### src/rtl/seq_delay_monitor.sv
// seq_delay_monitor
//   Watches NUM_CH independent channels for the sequence
//   "a, then b between MIN_DELAY and MAX_DELAY cycles later".
//   Each start event opens an attempt that ages by one bit position per
//   cycle. A b event resolves every eligible attempt as matched. An attempt
//   that reaches MAX_DELAY without b resolves as failed.
//
// Ports
//   clk        : single clock, all state changes on its rising edge
//   rst        : asynchronous active-high reset
//   en         : allows a to open new attempts (pending ones keep aging)
//   clr        : synchronous clear of attempts, pulses and counters
//   a, b       : per-channel start / completion events
//   match      : registered one-cycle pulse, >=1 attempt matched
//   fail       : registered one-cycle pulse, >=1 attempt expired
//   match_cnt  : saturating match counters, channel i at [i*CNT_W +: CNT_W]
//   fail_cnt   : saturating fail counters, same packing
module seq_delay_monitor #(
  parameter int NUM_CH    = 2,
  parameter int MIN_DELAY = 1,
  parameter int MAX_DELAY = 3,
  parameter int CNT_W     = 4
) (
  input  logic                    clk,
  input  logic                    rst,
  input  logic                    en,
  input  logic                    clr,
  input  logic [NUM_CH-1:0]       a,
  input  logic [NUM_CH-1:0]       b,
  output logic [NUM_CH-1:0]       match,
  output logic [NUM_CH-1:0]       fail,
  output logic [NUM_CH*CNT_W-1:0] match_cnt,
  output logic [NUM_CH*CNT_W-1:0] fail_cnt
);

  // Bit k of a pending vector is an attempt of age k+1. An attempt may be
  // completed by b once its age is at least MIN_DELAY.
  function automatic logic [MAX_DELAY-1:0] eligible_mask();
    logic [MAX_DELAY-1:0] m;
    m = '0;
    for (int k = 0; k < MAX_DELAY; k++) begin
      m[k] = ((k + 1) >= MIN_DELAY);
    end
    return m;
  endfunction

  localparam logic [MAX_DELAY-1:0] ELIG = eligible_mask();
  localparam logic [CNT_W-1:0]     CNT_MAX = {CNT_W{1'b1}};

  logic [MAX_DELAY-1:0] pending     [NUM_CH];
  logic [MAX_DELAY-1:0] pending_nxt [NUM_CH];
  logic [MAX_DELAY-1:0] survive     [NUM_CH];
  logic [NUM_CH-1:0]    hit;
  logic [NUM_CH-1:0]    expire;

  // Resolve the current attempts and age the survivors. The oldest bit
  // always leaves the vector: it is either matched by b or expires. The
  // new attempt enters at age 1 after the shift, so a b in the same cycle
  // can never match it.
  always_comb begin
    hit    = '0;
    expire = '0;
    for (int i = 0; i < NUM_CH; i++) begin
      hit[i]         = b[i] & (|(pending[i] & ELIG));
      expire[i]      = pending[i][MAX_DELAY-1] & ~b[i];
      survive[i]     = pending[i] & ~(b[i] ? ELIG : '0);
      pending_nxt[i] = (survive[i] << 1) | MAX_DELAY'(en & a[i]);
    end
  end

  // State, pulses and saturating counters for all channels.
  always_ff @(posedge clk or posedge rst) begin
    if (rst) begin
      for (int i = 0; i < NUM_CH; i++) begin
        pending[i] <= '0;
      end
      match     <= '0;
      fail      <= '0;
      match_cnt <= '0;
      fail_cnt  <= '0;
    end else if (clr) begin
      for (int i = 0; i < NUM_CH; i++) begin
        pending[i] <= '0;
      end
      match     <= '0;
      fail      <= '0;
      match_cnt <= '0;
      fail_cnt  <= '0;
    end else begin
      for (int i = 0; i < NUM_CH; i++) begin
        pending[i] <= pending_nxt[i];
        if (hit[i] && (match_cnt[i*CNT_W +: CNT_W] != CNT_MAX)) begin
          match_cnt[i*CNT_W +: CNT_W] <= match_cnt[i*CNT_W +: CNT_W] + CNT_W'(1);
        end
        if (expire[i] && (fail_cnt[i*CNT_W +: CNT_W] != CNT_MAX)) begin
          fail_cnt[i*CNT_W +: CNT_W] <= fail_cnt[i*CNT_W +: CNT_W] + CNT_W'(1);
        end
      end
      match <= hit;
      fail  <= expire;
    end
  end

endmodule

### config.mk
export PLATFORM = asap7
export DESIGN_NAME = seq_delay_monitor
export DESIGN_NICKNAME = d
export VERILOG_FILES = /design/src/rtl/seq_delay_monitor.sv
export SDC_FILE = /design/constraint.sdc
export NUM_CORES = 1
export LEC_CHECK = 0
export ABC_AREA = 1
export BUFFER_PORTS_ARGS = -buffer_cell BUFx2_ASAP7_75t_R
export CAP_MARGIN = 20
export CORE_ASPECT_RATIO = 0.7
export CORE_MARGIN = 1
export CORE_UTILIZATION = 55
export CORNER = WC
export DETAILED_ROUTE_END_ITERATION = 10
export GPL_TIMING_DRIVEN = 1
export PLACE_DENSITY = 0.79
export SYNTH_ARGS = -nofsm -noshare
export SYNTH_HDL_FRONTEND = slang
export SYNTH_SLANG_ARGS = --single-unit
### constraint.sdc
# times in ps, capacitances in fF
create_clock -name clk -period 590 [get_ports clk]
set_input_delay 118 -clock clk [delete_from_list [all_inputs] [get_ports clk]]
set_output_delay 118 -clock clk [all_outputs]
set_load 0.5 [all_outputs]
# Word-level counts from Yosys, hierarchy flattened
# Cells that the tools add are included.
totals:
  out_inout_bits: 20
  reg_bits: 26
  word_cells: 51
  inputBits: 8
op_classes:
  n_reduce_logical: 10
  n_bitwise: 14
  n_eq_ne: 4
  n_mux: 11
  n_addsub: 4
ops:
  columns: ["op", "count"]
  rows:
  - ["adder 4 x 1 -> 4 bit, second input constant", 4]
  - ["two-way mux 4 bit", 4]
  - ["two-way mux 8 bit", 2]
  - ["inequality test 4 bit, second input constant", 4]
  - ["two-way mux 2 bit", 4]
  - ["nonzero test 2 bit", 4]
  - ["AND 1 bit", 6]
  - ["two-way mux 6 bit", 1]
  - ["bitwise OR 3 x 1 -> 3 bit", 2]
  - ["OR reduction 3 bit", 2]
  - ["AND 2 bit", 2]
  - ["logical AND 1 bit", 4]
  - ["inverter 2 bit", 2]
  - ["inverter 1 bit", 2]

# Depth between registers and ports, before layout
# Gate-level depths: netlist (run 1).
logic_depth:
  word_depth: 5
  mapped_depth: 6
  depth_no_buf: 6

# Least setup slack after synthesis (run 1)
# Ideal clock, no wire load.
synth_path:
  kind: "register to register"
  startpoint: "register match_cnt[0]"
  endpoint: "register match_cnt[0]"
  path_buffers: 0
  required_time_ps: 554.3
  path_stages_with_launch: 6
  arrival_time_ps: 273.8
  setup_time_ps: 35.7
  period_less_slack_ps: 309.5
  slack_ps: 280.5
  cell_sequence: "DFFASRHQNx1 -> NOR2x1 -> NAND3x2 -> NAND2x1 -> AND2x2 -> NOR2x2"
synth_via:
  elab_chain_len: 3
  word_cells_on_any_way: 6
  cone_classes: "add/sub: 1; eq/ne: 1; mux: 2; reduce/logical: 2"
synth_lines:
  columns: ["element", "line_no", "rtl"]
  rows:
  - ["start: declaration", "32", "output logic [NUM_CH*CNT_W-1:0] match_cnt,"]
  - ["start signal: indexed assignment", "93", "match_cnt[i*CNT_W +: CNT_W] <= match_cnt[i*CNT_W +: CNT_W] + CNT_W'(1);"]
  - ["adder 4 x 1 -> 4 bit / inequality test 4 bit (equally long branches)", "93, 92", null]
  - ["two-way mux 4 bit / logical AND 1 bit (equally long branches)", "92", "if (hit[i] && (match_cnt[i*CNT_W +: CNT_W] != CNT_MAX)) begin"]
  - ["two-way mux 8 bit / nonzero test 2 bit (equally long branches)", null, null]
# Several ways; a longest one is shown, not always the timed one. The select of a mux whose other input is x is not followed.
# A chain may end at the register's enable or synchronous reset.

# Worst setup path in the final report (run 1)
layout_path:
  startpoint: "register fail_cnt[0]"
  endpoint: "output fail_cnt[0]"
layout_rtl:
  columns: ["element", "line_no", "rtl"]
  rows:
  - ["start: declaration", "33", "output logic [NUM_CH*CNT_W-1:0] fail_cnt"]
  - ["start signal: indexed assignment", "96", "fail_cnt[i*CNT_W +: CNT_W] <= fail_cnt[i*CNT_W +: CNT_W] + CNT_W'(1);"]
# No word-level cell between the ends.

==> results.yml, run 1 <==
logic_synthesis:
  synthArstFlopShare: 1.000
  syn_area_um2: 21.36
  synth_area_leaders: "DFFASRHQNx1 (46%), AOI21x1 (6.6%), INVx1 (5.5%), OAI21x1 (5.5%), AND3x1 (4.1%)"
  synth.distinct_cells: 23
  synthCells: 143
  yosysMostFrequentCell: "INVx1"
  synth.largest_area_cell: "DFFASRHQNx1"
  synthFlopType: "DFFASRHQNx1"
  synth_top_area_share: 0.4614
  synth-seq-area-share: 0.4614
  synth_seq_cells: 26
  synth.top_cells.by_count: "INVx1 (27), DFFASRHQNx1 (26), AOI21x1 (12)"
  synth.avg_cell_area_um2: 0.1494
  synth_warnings: 1
run_status:
  outcome: "finished clean"
floorplanning:
  core_um2: 37.95
  fp-row-count: 19
  io_pins: 28
  die_h_um: 7.214
  die_area_um2: 68.16
  dieWidth_um: 9.448
  start_util: 0.5628
clocking:
  holdBufCountCts: 0
  cts_setup_buffers: 0
  cts_tree: "done"
  post_cts_resized: 0
  clkLatencyLatePin_ps: 74
  cts.sinks: 26
  numCtsBuffers: 3
  clk_pin_slew_ps: 69
  clockBufferDepth: 2
  h-tree-depth: 1
  root_buffer: "BUFx2"
setup_path:
  worstSetupEndpointType: "output port"
  crit_slowest_cell: "DFFASRHQNx1"
  cp_data_required_time_ps: 472
  path_cells: "INVx8 -> BUFx2"
  crit_family: "flip-flops"
  crit_type: "reg -> out"
  cp.arrival_ps: 276
  slowest_delay_ps: 142
  r2r_setup_slack_ps: 262
  path_buf_inv: 2
  worstPathMaxFanout: 4
  crit_path_start_kind: "flop"
power_and_ir_drop:
  power_leakage_nw: 260.9
  finalPower_uw: 57.22
  power_density_mw_per_mm2: 2257
  peakVddDrop_uv: 1067
timing:
  drv_slew: 0
  finalHoldViolCount: 0
  tightest_slew_ps: 146.8
  setup_viol: 0
  rsz0062_at_grt: "false"
  maxSlewHeadroom: 0.5414
  tns_ps: 0
  setup_ws_ps: 196.1
  period_minus_slack_ps: 393.9
  fin_worst_skew_ps: 8.421
  period_share: 0.6677
  fmax_mhz: 2539
layout:
  area_growth_pct: 18.70
  fin_nets: 205
  diodes: 0
  drive_gt1_frac: 0.3112
global_route:
  grt_pass1_wl_um: 575
  grt_pass1_vias: 1283
  grt_max_degree: 19
  grtUsageTotal: 0.06552
  grt-ovfl-total: 0
detailed_routing:
  avgRoutedWirePerCell_um: 1.338
  dr.pass1.iters: 2
  routed_via_density: 5.346
  drt_iter0_drc: 31
  vias: 1251
  wl_m2_um: 116
  ant_nets: 0
  drc: 0
  routed_wl_um: 313
  m4_length_um: 21
  m3_wirelength_um: 160
flow_run:
  cap_viol_max_count: 0
placement:
  io_buffers: 27
  gp_congestion: 0.5138
  place_hpwl_um: 265.9
  dp_slack_ps: 202.2
hold_path:
  hold_class: "in -> reg"
logic make-up after synthesis:
kind of cell    share of synthesized area
other cells                      0.002048
xor+xnor                          0.03003
simple gates                       0.2212
flops                              0.4614
buf+inv                            0.1242
compound gates                     0.1611
final timing paths:
| path | to | from | depth (start not counted) |
|---|---|---|---|
| max reg2reg | match_cnt[0]$_DFFE_PP0P_ | match_cnt[0]$_DFFE_PP0P_ | 5 |
| min in group asynchronous | fail_cnt[3]$_DFFE_PP0P_ | rst | 2 |
| max | fail_cnt[0] | fail_cnt[0]$_DFFE_PP0P_ | 2 |
| min reg2reg | pending[4]$_DFF_PP0_ | pending[3]$_DFF_PP0_ | 2 |
| min | pending[0]$_DFF_PP0_ | a[1] | 2 |
| max in group asynchronous | pending[3]$_DFF_PP0_ | rst | 3 |
power by group:
part	leakage, nW	switching, mW	total (mW)	internal (mW)
Combinational	207	0.00672	0.0111	0.00413
Clock	6.13	0.0117	0.0203	0.00858
Sequential	47.7	0.00146	0.0259	0.0244
Total	261	0.0199	0.0572	0.0371
through the flow:
stage	hold WS [ps]	utilization	area (um2)	std cells
after global placement	88.30	0.6577	24.96	230
after detailed placement	88.24	0.6577	24.96	230
after floorplan	84.93	-	22.45	168
after global routing	47.47	0.6681	25.35	234
final	55.55	0.6681	25.35	234
after CTS	53.25	0.6681	25.35	234
worst reg2reg max path, delay by kind of cell, from the launching register on:
family | cells | stage delay [ps]
and+or+nand+nor | 5 | 184
DFF | 1 | 127
metal layers:
metal | global-route usage | vias to the layer above | part of all wire
M7 | 0 | - | 0
M6 | 0 | 0 | 0
M5 | 0.02104 | 0 | 0.045
M4 | 0.02608 | 18 | 0.067
M3 | 0.1350 | 49 | 0.51
M2 | 0.1392 | 670 | 0.37
M1 | - | 514 | -
placed cells by master, fill, tap and decap left out, types with 6 or more instances in the layout:
cell type    count
BUFx2           31
INVx1           27
DFFASRHQNx1     26
TIEHIx1         26
AOI21x1         12
AND3x1          10
NAND2x1         10
OAI21x1         10
NOR2x1           6
INVx2            6
flip-flops by register name, summed over array words and instances, names as in the netlist:
register and cells:
fail_cnt 8, fail 2, match 2, match_cnt 8, pending 6
layout make-up:
| cell class | instances | area [um2] |
|---|---|---|
| multi-input combinational | 76 | 8.806 |
| timing repair buffer | 28 | 2.041 |
| clock buffer | 4 | 0.3937 |
| sequential | 26 | 9.856 |
| tie | 26 | 1.137 |
| tap | 38 | 1.108 |
| inverter | 36 | 2.012 |
| fill | 235 | 12.60 |
Power figures use the tool's default switching activity.
==> run 2: changes to the inputs <==
CORE_UTILIZATION = 51   (was 55)
PLACE_DENSITY = 0.77   (was 0.79)
clock period = 355 ps   (was 590 ps; I/O delays follow)
==> results.yml, run 2 (synthesized netlist as in run 1, its figures left out) <==
timing:
  rsz0062_at_grt: "false"
  tns_ps: 0
  period_minus_slack_ps: 345.1
  tightest_slew_ps: 174.4
  fmax_mhz: 2898
  setup_ws_ps: 9.921
  fin_worst_skew_ps: 10.66
  setup_viol: 0
  period_share: 0.9721
  drv_slew: 0
  maxSlewHeadroom: 0.4549
  finalHoldViolCount: 0
floorplanning:
  fp-row-count: 19
  dieWidth_um: 9.735
  die_h_um: 7.415
  start_util: 0.5430
  io_pins: 28
  die_area_um2: 72.19
  core_um2: 39.34
detailed_routing:
  drc: 0
  routed_via_density: 5.371
  drt_iter0_drc: 33
  vias: 1316
  avgRoutedWirePerCell_um: 1.347
  routed_wl_um: 330
  dr.pass1.iters: 3
  ant_nets: 0
layout:
  fillers: 211
  final_util: 0.6623
  layout_commonest_cell: "BUFx2"
  final_cell_mix: "BUFx2 (42), INVx1 (27), DFFASRHQNx1 (26), TIEHIx1 (26), AOI21x1 (12)"
  seq_area_um2: 9.856
  stdcell_count: 245
  largestRegisters: "fail_cnt x8, match_cnt x8, pending x6"
  diodes: 0
  area_growth_pct: 21.98
  multi_input_area_um2: 8.806
  fin_nets: 216
  drive_gt1_frac: 0.3478
clocking:
  post_cts_resized: 0
  clk_pin_slew_ps: 74
  cts_tree: "done"
  numCtsBuffers: 3
  h-tree-depth: 1
  cts.sinks: 26
  clkLatencyLatePin_ps: 78
  clockBufferDepth: 2
  root_buffer: "BUFx2"
setup_path:
  cp_data_required_time_ps: 284
  crit_path_start_kind: "flop"
  path_buf_inv: 2
  worstPathMaxFanout: 4
  crit_slowest_cell: "DFFASRHQNx1"
  path_cells: "INVx8 -> BUFx2"
  worstSetupEndpointType: "output port"
  crit_family: "flip-flops"
  cp.arrival_ps: 274
  slowest_delay_ps: 140
  crit_type: "reg -> out"
power_and_ir_drop:
  power_density_mw_per_mm2: 3533
  power_leakage_nw: 274.2
  finalPower_uw: 92.06
  peakVddDrop_uv: 1307
global_route:
  grtUsageTotal: 0.06116
  grt-ovfl-total: 0
  grt_max_degree: 27
  grt_pass1_wl_um: 577
  grt_pass1_vias: 1307
placement:
  place_hpwl_um: 264
  gp_congestion: 0.5265
  io_buffers: 27
  numPlacedInstances: 233
  dp_slack_ps: 35.70
flow_run:
  cap_viol_max_count: 0
hold_path:
  hold_class: "in -> reg"
run_status:
  outcome: "finished clean"
==> run 2: cell types whose count changed in the layout (fill, tap and decap cells not counted) <==
cell	before	now
BUFx2	31	42
BUFx8	1	0
INVx3	0	1
==> run 2: layer usage <==
metal  track usage  vias to the layer above  wire length [um]  share of wire
M3          0.1250                       60               172           0.52
M7               0                        -                 0              0
M2          0.1316                      702               119           0.36
M4         0.02432                       19                24          0.073
M1               -                      535                 -              -
M6               0                        0                 0              0
M5         0.01807                        0                12          0.036
==> run 2: power by group <==
group	total, mW	internal (mW)	switching [mW]
clock network	0.0291	0.00791	0.0211
registers	0.0426	0.0405	0.00203
logic	0.0204	0.00807	0.0121
total	0.0921	0.0565	0.0353
==> run 2: cell type report <==
cell class                      count  share of cell area
Sequential cell                    26              0.3783
Multi-Input combinational cell     76              0.3380
Clock buffer                        3            0.008394
Clock inverter                      1            0.002798
Tie cell                           26             0.04365
Timing Repair Buffer               39              0.1091
Inverter                           36             0.07722
Tap cell                           38             0.04253
==> run 2: what timing repair did <==
item,in CTS,in global routing
setup buffers,0,8
hold buffers,0,0
endpoints found under the setup margin,0,5
==> run 2: final timing paths <==
| kind | endpoint | slack (ps) | start | cells past startpoint |
|---|---|---|---|---|
| worst max-delay path | fail_cnt[0] | 10 | fail_cnt[0]$_DFFE_PP0P_ | 2 |
| worst min-delay path | pending[0]$_DFF_PP0_ | 6 | a[1] | 2 |
| worst max register to register | fail_cnt[5]$_DFFE_PP0P_ | 33 | fail_cnt[4]$_DFFE_PP0P_ | 6 |
| worst min register to register | pending[2]$_DFF_PP0_ | 80 | pending[1]$_DFF_PP0_ | 2 |
| max in group asynchronous | fail_cnt[7]$_DFFE_PP0P_ | 261 | rst | 3 |
| min in group asynchronous | pending[2]$_DFF_PP0_ | 44 | rst | 3 |
==> run 2: metrics by stage <==
stage	hold slack [ps]	instance area, um2
CTS	4.426	25.47
floorplan	72.69	22.45
global route	1.323	26.05
finish	6.292	26.05
detailed placement	88.56	25.18
global placement	87.78	25.18
